File: config.mk
export PLATFORM = ihp-sg13g2
export DESIGN_NAME = dbus_uncached_bridge
export DESIGN_NICKNAME = d
export VERILOG_FILES = /design/src/rtl/dbus_uncached_bridge.sv
export SDC_FILE = /design/constraint.sdc
export NUM_CORES = 1
export LEC_CHECK = 0
export BUFFER_PORTS_ARGS = -buffer_cell sg13g2_buf_2
export CORE_MARGIN = 20
export CORE_UTILIZATION = 40
export CTS_CLUSTER_DIAMETER = 30
export DETAILED_ROUTE_END_ITERATION = 8
export PLACE_DENSITY = 0.66
export SLEW_MARGIN = 20
export SYNTH_ARGS = -nofsm -noshare
export SYNTH_HDL_FRONTEND = slang
export SYNTH_SLANG_ARGS = --single-unit
File: constraint.sdc
create_clock -name clk -period 1.6 [get_ports clk]
set_input_delay 0.08 -clock clk [delete_from_list [all_inputs] [get_ports clk]]
set_output_delay 0.08 -clock clk [all_outputs]
set_load 0.05 [all_outputs]
File: src/rtl/dbus_uncached_bridge.sv
// dbus_uncached_bridge: turns one CPU data-bus request into one single-beat
// cache-bus transaction, with a watchdog that ends a transaction the bus
// never answers. Used for uncached / MMIO accesses that bypass the D-cache.

package dbus_uncached_bridge_pkg;

  typedef logic [2:0] msize_t;
  localparam msize_t MSIZE1 = 3'd0;
  localparam msize_t MSIZE2 = 3'd1;
  localparam msize_t MSIZE4 = 3'd2;
  localparam msize_t MSIZE8 = 3'd3;

  typedef logic [7:0] mlen_t;
  localparam mlen_t MLEN1 = 8'd0;

  typedef logic [1:0] axi_burst_t;
  localparam axi_burst_t AXI_BURST_FIXED = 2'b00;

  typedef struct packed {
    logic        valid;
    logic [63:0] addr;
    msize_t      size;
    logic [7:0]  strobe;
    logic [63:0] data;
  } dbus_req_t;

  typedef struct packed {
    logic        addr_ok;
    logic        data_ok;
    logic [63:0] data;
  } dbus_resp_t;

  typedef struct packed {
    logic        valid;
    logic        is_write;
    msize_t      size;
    logic [63:0] addr;
    logic [7:0]  strobe;
    logic [63:0] data;
    mlen_t       len;
    axi_burst_t  burst;
  } cbus_req_t;

  typedef struct packed {
    logic        ready;
    logic        last;
    logic [63:0] data;
  } cbus_resp_t;

endpackage

module dbus_uncached_bridge
  import dbus_uncached_bridge_pkg::*;
#(
  parameter int TIMEOUT_CYCLES = 1024,
  parameter int CNT_W          = 16
) (
  input  logic       clk,
  input  logic       resetn,
  input  dbus_req_t  dreq,
  output dbus_resp_t dresp,
  output cbus_req_t  creq,
  input  cbus_resp_t cresp,
  output logic       busy,
  output logic       timeout_err
);

  typedef enum logic [1:0] {
    S_IDLE = 2'd0,
    S_BUSY = 2'd1,
    S_RESP = 2'd2
  } state_e;

  state_e           state_q, state_d;
  logic [63:0]      addr_q;
  msize_t           size_q;
  logic [7:0]       strobe_q;
  logic [63:0]      wdata_q;
  logic [63:0]      rdata_q;
  logic [CNT_W-1:0] cnt_q;
  logic             err_q;
  logic             watchdog_fire;

  // cnt_q holds the number of BUSY cycles already completed, so it equals
  // TIMEOUT_CYCLES-1 during the TIMEOUT_CYCLES-th BUSY cycle: that cycle is
  // the last one the bus gets before the transaction is forced to RESP.
  assign watchdog_fire = (TIMEOUT_CYCLES != 0) &&
                         (cnt_q == CNT_W'(TIMEOUT_CYCLES - 1));

  assign busy = (state_q != S_IDLE);

  // State register.
  // NOTE: all clocked state uses non-blocking assignments so every register
  // samples pre-edge values regardless of block ordering.
  always_ff @(posedge clk or negedge resetn) begin
    if (!resetn) state_q <= S_IDLE;
    else         state_q <= state_d;
  end

  // Request latch, read-data capture, watchdog counter and error flag.
  always_ff @(posedge clk or negedge resetn) begin
    if (!resetn) begin
      addr_q   <= '0;
      size_q   <= '0;
      strobe_q <= '0;
      wdata_q  <= '0;
      rdata_q  <= '0;
      cnt_q    <= '0;
      err_q    <= 1'b0;
    end else begin
      case (state_q)
        S_IDLE: begin
          if (dreq.valid) begin
            addr_q   <= dreq.addr;
            size_q   <= dreq.size;
            strobe_q <= dreq.strobe;
            wdata_q  <= dreq.data;
            cnt_q    <= '0;
            err_q    <= 1'b0;
          end
        end
        S_BUSY: begin
          cnt_q <= cnt_q + CNT_W'(1);
          // A ready beat beats a simultaneous watchdog expiry.
          if (cresp.ready) begin
            rdata_q <= cresp.data;
          end else if (watchdog_fire) begin
            rdata_q <= '1;
            err_q   <= 1'b1;
          end
        end
        S_RESP:  err_q <= 1'b0;
        default: ;
      endcase
    end
  end

  // Next-state and output decode; all outputs are functions of state only.
  // NOTE: every output and state_d gets a default first so no path through
  // the case statement can infer a latch.
  always_comb begin
    state_d     = state_q;
    creq        = '0;
    dresp       = '0;
    timeout_err = 1'b0;
    case (state_q)
      S_IDLE: begin
        if (dreq.valid) state_d = S_BUSY;
      end
      S_BUSY: begin
        creq.valid    = 1'b1;
        creq.is_write = |strobe_q;
        creq.size     = size_q;
        creq.addr     = addr_q;
        creq.strobe   = strobe_q;
        creq.data     = wdata_q;
        creq.len      = MLEN1;
        creq.burst    = AXI_BURST_FIXED;
        if (cresp.ready) begin
          if (cresp.last) state_d = S_RESP;
        end else if (watchdog_fire) begin
          state_d = S_RESP;
        end
      end
      S_RESP: begin
        dresp.addr_ok = 1'b1;
        dresp.data_ok = 1'b1;
        dresp.data    = rdata_q;
        timeout_err   = err_q;
        state_d       = S_IDLE;
      end
      default: state_d = S_IDLE;
    endcase
  end

endmodule

Yosys cells after proc, flatten, opt, wreduce, memory -nomap -nowiden

Index checks and enable logic that the tools add are counted.

Output and inout port bits: 219
Input bits: 208
Register bits after elaboration: 222

Equal/unequal tests: 8
Multiplexer cells: 16
$add $sub $neg: 1
Reduce and logical (&&, ||, !) cells: 11

Operators by type and width:

| kind                                             | count |
|---|---|
| 2-to-1 mux 151 bit                               | 1 |
| 2-to-1 mux 64 bit                                | 2 |
| 2-to-1 mux 66 bit                                | 1 |
| one-hot mux 16 bit (2 select lines)              | 1 |
| adder 16 x 1 -> 16 bit (second input constant)   | 1 |
| == test 16 x 10 -> 1 bit (second input constant) | 1 |
| 2-to-1 mux 16 bit                                | 1 |
| 2-to-1 mux 2 bit                                 | 4 |
| OR reduction 8 bit                               | 1 |
| inequality test 2 bit (second input constant)    | 3 |
| inequality test 3 bit (second input constant)    | 2 |
| AND reduction 2 bit                              | 3 |
| nonzero test 2 bit                               | 3 |
| 2-to-1 mux 1 bit                                 | 4 |
| one-hot mux 2 bit (2 select lines)               | 1 |
| AND reduction 4 bit                              | 1 |
| one-hot mux 1 bit (3 select lines)               | 1 |
| AND reduction 3 bit                              | 1 |
| nonzero test 3 bit                               | 1 |
| == test 2 x 1 -> 1 bit (second input constant)   | 1 |
| == test 2 bit (second input constant)            | 1 |
| logical NOT 2 bit                                | 1 |

Longest topological paths before layout

Gate-level depths: netlist (run 1).

Word-level depth: 4
Gate-level depth with buffers: 8

Least setup slack after synthesis (run 1)

OpenSTA, ideal clock, no wires.

Path type: register to output
Start point: register state_q[1]
End point: output port dresp[55] (netlist bit)
Setup slack: 565 ps
Arrival: 955 ps
Path buffers: 2
Cell stages (with the launch flop): 6
Cells stage by stage: dfrbpq_1 buf_8 inv_1 nor2_1 buf_1 and2_1

RTL lines:

| what                   | RTL line | source |
|---|---|---|
| from (decl)            | 74       | `state_e state_q, state_d;` |
| from (signal assigned) | 97       | `else state_q <= state_d;` |
| to (decl)              | 61       | `output dbus_resp_t dresp,` |

==> flow_metrics.tcl, run 1 <==
set metrics [dict create \
    status "finished with violations" \
    violations "fanout limit" \
    vias_per_cell 5.69 \
    cts_tree "done" \
    synth.area.top_cells "dfrbpq_1 54%, mux2_1 13%, and2_1 9.3%" \
    worst_slew_pin_slew_ns 0.321 \
    netlist_top_cells_count "222 x dfrbpq_1, 208 x and2_1, 148 x mux2_1" \
    grt_max_degree 17 \
    grt.total_usage_pct 11.1 \
    fp.coreArea_sq_mm 0.0491 \
    slew_headroom_pct 87.2 \
    p_per_area_mw_per_mm2 1070 \
    holdPathEnd "cnt_q[6]$_DFFE_PN0P_" \
    synth_top_area_share_pct 53.8 \
    root_buffer "buf_8" \
    io_buffers 416 \
    grt_pass1_vias 11200 \
    place_congestion 0.599 \
    finalHoldViolations 0 \
    dr.pass1.iters 4 \
    synth_top_area_cell "dfrbpq_1" \
    maxSlewViolCount 0 \
    antenna_found_initial 0 \
    yosysWarnings 1 \
    yosys_most_used_dff "dfrbpq_1" \
    synth_area_sq_mm 0.0202 \
    worst_hold_startpoint "dreq[139]" \
    rr_startpoint "state_q[1]$_DFFE_PN0P_" \
    period_minus_slack_ns 1.52 \
    cap_violations 0 \
    cts_buffers 84 \
    start_util_pct 41.1 \
    ir_drop_uv 10200 \
    vias 10600 \
    worstPathArrival_ns 1.44 \
    die_h_um 265 \
    wirelength_um 62000 \
    yosysSeqAreaShare_pct 53.8 \
    power_leakage_nw 1450 \
    final.period_utilization_pct 95.1 \
    crit_required_ns 1.52 \
    total_power_mw 34.6 \
    drive_above_1_share_pct 35.1 \
    wl_metal2_um 31800 \
    drtIter0Drc 600 \
    multiInputGateArea_sq_mm 0.00791 \
    syn-instance-count 1022 \
    metal3_length_um 28500 \
    clock_path_buffers 3 \
    ys_types 33 \
    synth-seq-cells 222 \
    place_area_sq_mm 0.0241 \
    seq_area_sq_mm 0.0109 \
    fin_skew_ns 0.0148 \
    fill_cells 2087 \
    path_class "flip-flop to output port" \
    ios 427 \
    drc_errors 0 \
    wl_per_cell_um 33.3 \
    hpwl_um 41500 \
    max_freq_mhz 657 \
    ant_nets 0 \
    hold_depth 3 \
    die_width_um 265 \
    htree_levels 4 \
    tap_cells 0 \
    antennaDiodeCount 0 \
    nNetsFinal 2025 \
    grt_pass1_wl_um 88500 \
    rows 58 \
    start_kind "flip-flop" \
    r2r_setup_slack_ns 0.12 \
    syn_avg_cell_area_sq_um 19.8 \
    clk_latency_ns 0.40 \
    clkTransAtPathRegs_ns 0.02 \
    top_layer_used "Metal4" \
    reg2reg_depth 9 \
    post-synth-top-count-cell "dfrbpq_1" \
    finalSetupTns_ns 0 \
    setup-violations-final 0 \
    wl_metal4_um 1700 \
    hold_path.class "input pin to flip-flop" \
    path_max_fanout 8 \
    cp-end-kind "output port" \
    die-area_sq_mm 0.0701 \
    syn_to_final_growth_pct 59.9 \
    cts_sinks 222 \
    drv_fanout 1 \
    grt_overflow 0 \
    final_area_sq_mm 0.0323 \
    worstReg2RegEnd "rdata_q[52]$_DFFE_PN0P_" \
]
critical path: stages (launching register included):
cell      delay [ns]
dfrbpq_2        0.20
nand2b_1        0.10
buf_4           0.09
inv_4           0.03
buf_8           0.09
buf_4           0.13
buf_1           0.13
and2_1          0.12
buf_2           0.16
worst max path at each step:
stage                                       from                      end  slack, ns  cells past startpoint
after CTS                 state_q[1]$_DFFE_PN0P_                 creq[46]      0.004                      9
after detailed placement    cnt_q[3]$_DFFE_PN0P_  rdata_q[31]$_DFFE_PN0P_       0.29                      6
final                     state_q[1]$_DFFE_PN0P_                 creq[27]       0.08                      8
after global routing      state_q[1]$_DFFE_PN0P_                creq[143]     -0.006                      8
after floorplan           state_q[1]$_DFFE_PN0P_                dresp[55]       0.57                      5
after global placement      cnt_q[7]$_DFFE_PN0P_  rdata_q[24]$_DFFE_PN0P_       0.32                      6
cell families after synthesis:
family          Yosys count  synth area share [%]
mux                     148                  13.3
buf+inv                 106                  7.01
simple gates            395                  17.4
compound gates          150                  8.43
other cells               1                0.0359
flops                   222                  53.8
final cells by class:
type                    instances  area share [%]
repair buffers                795            27.0
clock buffers                 100            13.8
multi-input cells             693            24.5
inverters                      11           0.202
flip-flops and latches        222            33.7
tie cells                      10           0.225
clock inverters                32           0.652
per-layer routing:
layer,global-route usage (%),vias up
Metal5,0,-
Metal4,0.564,0
Metal3,18.1,245
Metal2,26.7,5133
Metal1,-,5217
repair_timing:
item / in CTS / in global routing
hold buffers: 207 / 0
endpoints found under the setup margin: 98 / 130
endpoints found under the hold margin: 205 / 0
pin swaps: 0 / 0
resized for setup: 9 / 29
setup buffers: 1 / 2
state kept, by name, indices dropped and copies added, names as in the netlist:
signal,flops
size_q,3
state_q,2
addr_q,64
strobe_q,8
cnt_q,16
wdata_q,64
rdata_q,64
err_q,1
where the power goes:
group / total, mW / switching [mW] / internal, mW
combinational: 10.5 / 6.33 / 4.15
sequential: 12.3 / 1.18 / 11.1
clock: 11.9 / 2.94 / 8.93
metrics by stage:
stage | utilization [%] | std cells | hold slack [ns] | setup WS (ns)
6_report | 65.7 | 1863 | 0.0135 | 0.0785
5_1_grt | 65.7 | 1863 | 0.0130 | -0.00613
4_1_cts | 65.4 | 1861 | 0.00304 | 0.00358
3_5_place_dp | 49.0 | 1521 | 0.273 | 0.294
3_3_place_gp | 49.0 | 1520 | 0.273 | 0.318
2_1_floorplan | - | 1031 | 0.177 | 0.565
cell usage in the layout (no fill, tap or decap), drive strengths merged:
cell type / n
buf: 688
dfrbpq: 222
and2: 208
dlygate4sd3: 207
mux2: 148
o21ai: 74
nor2: 73
a21oi: 71
or2: 64
inv: 43
nand2: 14
nand3: 10
tielo: 10
nor4: 7
nor3: 5
nand4: 4
nand3b: 3
a21o: 3
and3: 3
a22oi: 2
nand2b: 1
or4: 1
and4: 1
or3: 1
No activity file was read; power rests on OpenSTA's default activity.
==> run 2, diff against run 1 <==
--- a/config.mk
+++ b/config.mk
@@ -6,6 +6,7 @@
 export NUM_CORES = 1
 export LEC_CHECK = 0
 export BUFFER_PORTS_ARGS = -buffer_cell sg13g2_buf_2
+export CAP_MARGIN = 20
 export CORE_MARGIN = 20
 export CORE_UTILIZATION = 40
 export CTS_CLUSTER_DIAMETER = 30
==> constraint.sdc (replaced) <==
create_clock -name clk -period 1.51 [get_ports clk]
set_input_delay 0.0755 -clock clk [delete_from_list [all_inputs] [get_ports clk]]
set_output_delay 0.0755 -clock clk [all_outputs]
set_load 0.05 [all_outputs]
==> run 2 against run 1 <==
The flow still finishes with violations (fanout limit). Clock-buffer cell count is 10 lower. Via count is 0.29% higher. Sequential share of layout area rose by 0.17 points. Largest power group unchanged.
==> flow_metrics.tcl, run 2 (synthesis results as in run 1) <==
set metrics [dict create \
    status "finished with violations" \
    violations "fanout limit" \
    tap_cells 0 \
    syn_to_final_growth_pct 59.0 \
    hpwl_um 41500 \
    cap_violations 0 \
    worstPathArrival_ns 1.37 \
    cts_buffers 78 \
    die_h_um 265 \
    dr.pass1.iters 5 \
    crit_buf_inv 5 \
    antenna_found_initial 0 \
    power_leakage_nw 1450 \
    max_stage_delay_ns 0.19 \
    ios 427 \
    wl_per_cell_um 34.5 \
    antennaDiodeCount 0 \
    vias_per_cell 5.77 \
    holdPathEnd "cnt_q[15]$_DFFE_PN0P_" \
    finalSetupTns_ns 0 \
    ant_nets 0 \
    cts_tree "done" \
    dp_slack_ns 0.106 \
    root_buffer "buf_8" \
    worst_slew_pin_slew_ns 0.400 \
    rsz0062_at_grt "yes" \
    finalHoldViolations 0 \
    period_minus_slack_ns 1.45 \
    worstReg2RegEnd "rdata_q[19]$_DFFE_PN0P_" \
    reg.largest.list "addr_q: 64 flops, rdata_q: 64 flops, wdata_q: 64 flops" \
    critPathTopFamily "buffers and inverters" \
    final.period_utilization_pct 96.0 \
    nNetsFinal 2011 \
    fin_cells 1841 \
    max_freq_mhz 690 \
    cts_sinks 222 \
    slew_headroom_pct 84.0 \
    rows 58 \
    dp_cells 1511 \
    grt.total_usage_pct 11.1 \
    p_per_area_mw_per_mm2 1120 \
    clkTransAtPathRegs_ns 0.02 \
    place_congestion 0.591 \
    drc_errors 0 \
    start_kind "flip-flop" \
    clock_path_buffers 3 \
    worst_slack_ns 0.0604 \
    io_buffers 416 \
    cp-end-kind "output port" \
    hold_path.class "input pin to flip-flop" \
    drive_above_1_share_pct 35.8 \
    die-area_sq_mm 0.0701 \
    r2r_setup_slack_ns 0.12 \
    grt_overflow 0 \
    grt_pass1_vias 11100 \
    vias 10600 \
    path_max_fanout 8 \
    grt_pass1_wl_um 87800 \
    layout_commonest_cell "buf_2" \
    start_util_pct 41.1 \
    cp_slowest_cell "dfrbpq_2" \
    clk_latency_ns 0.39 \
    path_class "flip-flop to output port" \
    crit_chain "nand2b_2 > inv_8 > buf_16 > buf_8 > buf_1 > and2_1 > buf_4" \
    reg2reg_depth 8 \
    die_width_um 265 \
    setup-violations-final 0 \
    rr_startpoint "state_q[1]$_DFFE_PN0P_" \
    drtIter0Drc 650 \
    final_cell_mix "405 x buf_2, 220 x dfrbpq_1, 205 x dlygate4sd3_1" \
    post-route-util_pct 65.4 \
    fin_skew_ns 0.00822 \
    htree_levels 4 \
    grt_max_degree 17 \
    fp.coreArea_sq_mm 0.0491 \
    worst_hold_startpoint "dreq[139]" \
    drv_fanout 1 \
    crit_required_ns 1.43 \
    wirelength_um 63500 \
    maxSlewViolCount 0 \
    ir_drop_uv 17200 \
    hold_depth 3 \
]
-- run 2: cell count changes in the layout (fill, tap and decap cells not counted), sizes merged --
cell	previous run	this run
buf	688	672
dlygate4sd3	207	205
inv	43	39
-- run 2: layout make-up --
type                    count  area [sq um]
clock buffers              90          3910
clock inverters            28           194
fillers                  2106         17000
inverters                  11          72.6
multi-input cells         693          7930
flip-flops and latches    222         10900
tie cells                  10          72.6
repair buffers            787          9080
-- run 2: repair_timing --
item	4_1_cts	5_1_grt
pin swaps	1	2
hold buffers	205	0
setup endpoints to repair	165	154
gates resized for setup	30	71
setup buffers	3	3
hold endpoints to repair	205	0
-- run 2: power by group --
group | total, mW | switching [mW] | internal [mW]
Clock | 11.2 | 2.90 | 8.33
Combinational | 11.6 | 6.84 | 4.75
Sequential | 13.0 | 1.30 | 11.7
-- run 2: metal layers --
metal / part of all wire [%] / up-vias / wire, um / GRT usage [%]
Metal5: 0.028 / - / 18 / 0
Metal4: 3.9 / 4 / 2480 / 0.515
Metal3: 46 / 327 / 29000 / 18.0
Metal2: 50 / 5116 / 32000 / 26.8
Metal1: - / 5179 / - / -
-- run 2: metrics by stage --
stage	area, sq um	total power [mW]	hold WS [ns]
2_1_floorplan	20300	20.1	0.173
3_3_place_gp	24100	23.1	0.268
3_5_place_dp	24100	23.2	0.269
4_1_cts	31700	34.9	0.00712
5_1_grt	32100	36.9	0.0158
6_report	32100	35.8	0.0199
-- run 2: worst register-to-register path, stage by stage (launching register included) --
cell      delay (ns)
dfrbpq_2        0.19
buf_1           0.08
nand3b_1        0.36
buf_8           0.19
buf_4           0.09
buf_1           0.13
or2_1           0.13
o21ai_1         0.05
a21oi_2         0.04
-- run 2: worst max-delay path by stage --
stage,start,to,slack [ns],cells past startpoint
final,state_q[1]$_DFFE_PN0P_,creq[82],0.06,7
after global routing,state_q[0]$_DFFE_PN0P_,creq[145],-0.007,7
after CTS,state_q[0]$_DFFE_PN0P_,creq[34],0.002,7
after detailed placement,state_q[0]$_DFFE_PN0P_,rdata_q[26]$_DFFE_PN0P_,0.11,7
after global placement,cnt_q[3]$_DFFE_PN0P_,rdata_q[6]$_DFFE_PN0P_,0.20,6
after floorplan,state_q[1]$_DFFE_PN0P_,dresp[55],0.48,5
==> run 3, diff against run 2 <==
--- a/config.mk
+++ b/config.mk
@@ -7,7 +7,7 @@
 export LEC_CHECK = 0
 export BUFFER_PORTS_ARGS = -buffer_cell sg13g2_buf_2
 export CAP_MARGIN = 20
-export CORE_MARGIN = 20
+export CORE_MARGIN = 18
 export CORE_UTILIZATION = 40
 export CTS_CLUSTER_DIAMETER = 30
 export DETAILED_ROUTE_END_ITERATION = 8
==> run 3 against run 2 <==
The flow still finishes with violations (fanout limit). Final cell count up 0.76%. Total power is 3.5% higher. Clock power barely moved. Critical path depth stayed put. Critical endpoint is now creq[90].
==> flow_metrics.tcl, run 3 (synthesis results as in run 1) <==
set metrics [dict create \
    metal3_length_um 29600 \
    slew_headroom_pct 81.9 \
    hpwl_um 40700 \
    io_buffers 416 \
    cp-end-kind "output port" \
    final_area_sq_mm 0.0329 \
    clock_path_buffers 3 \
    ant_nets 0 \
    cts_tree "done" \
    rows 59 \
    power_leakage_nw 1490 \
    swShare_pct 30.9 \
    syn_to_final_growth_pct 62.9 \
    root_buffer "buf_8" \
    tap_cells 0 \
    die_width_um 261 \
    nNetsFinal 2019 \
    vias 10900 \
    reg.largest.list "addr_q: 64 flops, rdata_q: 64 flops, wdata_q: 64 flops" \
    htree_levels 4 \
    clk_latency_ns 0.40 \
    power_frac_clock_pct 30.6 \
    clkTransAtPathRegs_ns 0.02 \
    path_max_fanout 8 \
    rsz0062_at_grt "yes" \
    layout_commonest_cell "buf_2" \
    ir_drop_uv 11400 \
    drive_above_1_share_pct 36.4 \
    hold_path.class "input pin to asynchronous set/reset pin" \
    ios 427 \
    antennaDiodeCount 0 \
    grt_pass1_wl_um 91700 \
    place_congestion 0.628 \
    power_frac_seq_pct 35.4 \
    max_freq_mhz 676 \
    drv_fanout 1 \
    grt_pass1_vias 11300 \
    setup-violations-final 0 \
    final_cell_mix "346 x buf_2, 220 x dfrbpq_1, 206 x dlygate4sd3_1" \
    start_kind "flip-flop" \
    violations "fanout limit" \
    fin_cells 1855 \
    wl_metal4_um 3430 \
    die-area_sq_mm 0.0680 \
    cts_sinks 222 \
    cts_buffers 75 \
    grt_max_degree 17 \
    period_minus_slack_ns 1.48 \
    worstPathArrival_ns 1.40 \
    dr.pass1.iters 5 \
    vias_per_cell 5.89 \
    worst_slew_pin_slew_ns 0.454 \
    fp.coreArea_sq_mm 0.0500 \
    post-route-util_pct 65.8 \
    path_class "flip-flop to output port" \
    cap_violations 0 \
    crit_required_ns 1.43 \
    antenna_found_initial 0 \
    maxSlewViolCount 0 \
    fin_skew_ns 0.0242 \
    finalHoldViolations 0 \
    grt.total_usage_pct 11.8 \
    total_power_mw 37.1 \
    switching_power_mw 11.5 \
    p_int_mw 25.6 \
    start_util_pct 40.4 \
    wl_metal2_um 33700 \
    combPwrFrac_pct 34.0 \
    place_area_sq_mm 0.0241 \
    die_h_um 261 \
    grt_overflow 0 \
    status "finished with violations" \
    wl_per_cell_um 36.0 \
    dp_cells 1522 \
    drc_errors 0 \
    final.period_utilization_pct 98.0 \
    wirelength_um 66900 \
    p_per_area_mw_per_mm2 1130 \
    drtIter0Drc 819 \
]
[run 3: worst paths after layout]
| path | start | to | slack (ns) | cells past startpoint |
|---|---|---|---|---|
| hold reg to reg | cnt_q[5]$_DFFE_PN0P_ | cnt_q[5]$_DFFE_PN0P_ | 0.31 | 2 |
| min in group clk | dreq[67] | strobe_q[3]$_DFFE_PN0P_ | 0.23 | 3 |
| setup reg to reg | state_q[1]$_DFFE_PN0P_ | cnt_q[15]$_DFFE_PN0P_ | 0.18 | 8 |
| hold / removal | resetn | wdata_q[23]$_DFFE_PN0P_ | 0.09 | 2 |
| setup / recovery | state_q[1]$_DFFE_PN0P_ | creq[90] | 0.03 | 7 |
| max in group asynchronous | resetn | addr_q[30]$_DFFE_PN0P_ | 0.95 | 4 |
[run 3: worst max-delay path, stage by stage, from the launching register on]
cell and delay [ns]:
dfrbpq_2 0.22, nand2b_2 0.16, inv_4 0.07, buf_16 0.09, buf_4 0.12, buf_2 0.11
and2_1 0.14, buf_8 0.11
[run 3: power by group through the flow]
stage	Sequential (mW)	Combinational, mW	Clock [mW]
2_1_floorplan	12.4	7.64	0
3_3_place_gp	12.9	10.0	0
3_5_place_dp	13.0	10.2	0
4_1_cts	12.9	11.2	11.2
5_1_grt	13.3	13.2	11.7
6_report	13.1	12.6	11.4
[run 3: metal layers]
metal	part of all wire [%]	up-vias	global-route usage, %
Metal3	44	416	19.2
Metal5	0.17	-	0
Metal2	50	5314	28.4
Metal4	5.1	12	0.425
Metal1	-	5193	-
[run 3: cell type report]
type | instances | area [sq um]
Sequential cell | 222 | 10900
Tie cell | 10 | 72.6
Inverter | 11 | 67.1
Clock buffer | 90 | 3930
Multi-Input combinational cell | 693 | 7930
Fill cell | 2124 | 17100
Clock inverter | 31 | 214
Timing Repair Buffer | 798 | 9820
[run 3: stage by stage]
step | TNS [ns] | setup slack, ns | hold slack, ns
after floorplan | 0 | 0.480 | 0.173
after global placement | 0 | 0.180 | 0.268
after detailed placement | 0 | 0.142 | 0.268
after CTS | -0.0113 | -0.0113 | 0.0824
after global routing | -0.234 | -0.0479 | 0.0400
final | 0 | 0.0303 | 0.0893
[run 3: what timing repair did]
item / in CTS / in global routing
hold buffers: 206 / 0
resized for setup: 105 / 112
endpoints found under the setup margin: 186 / 151
endpoints found under the hold margin: 208 / 0
setup buffers: 6 / 0
gates cloned: 0 / 0
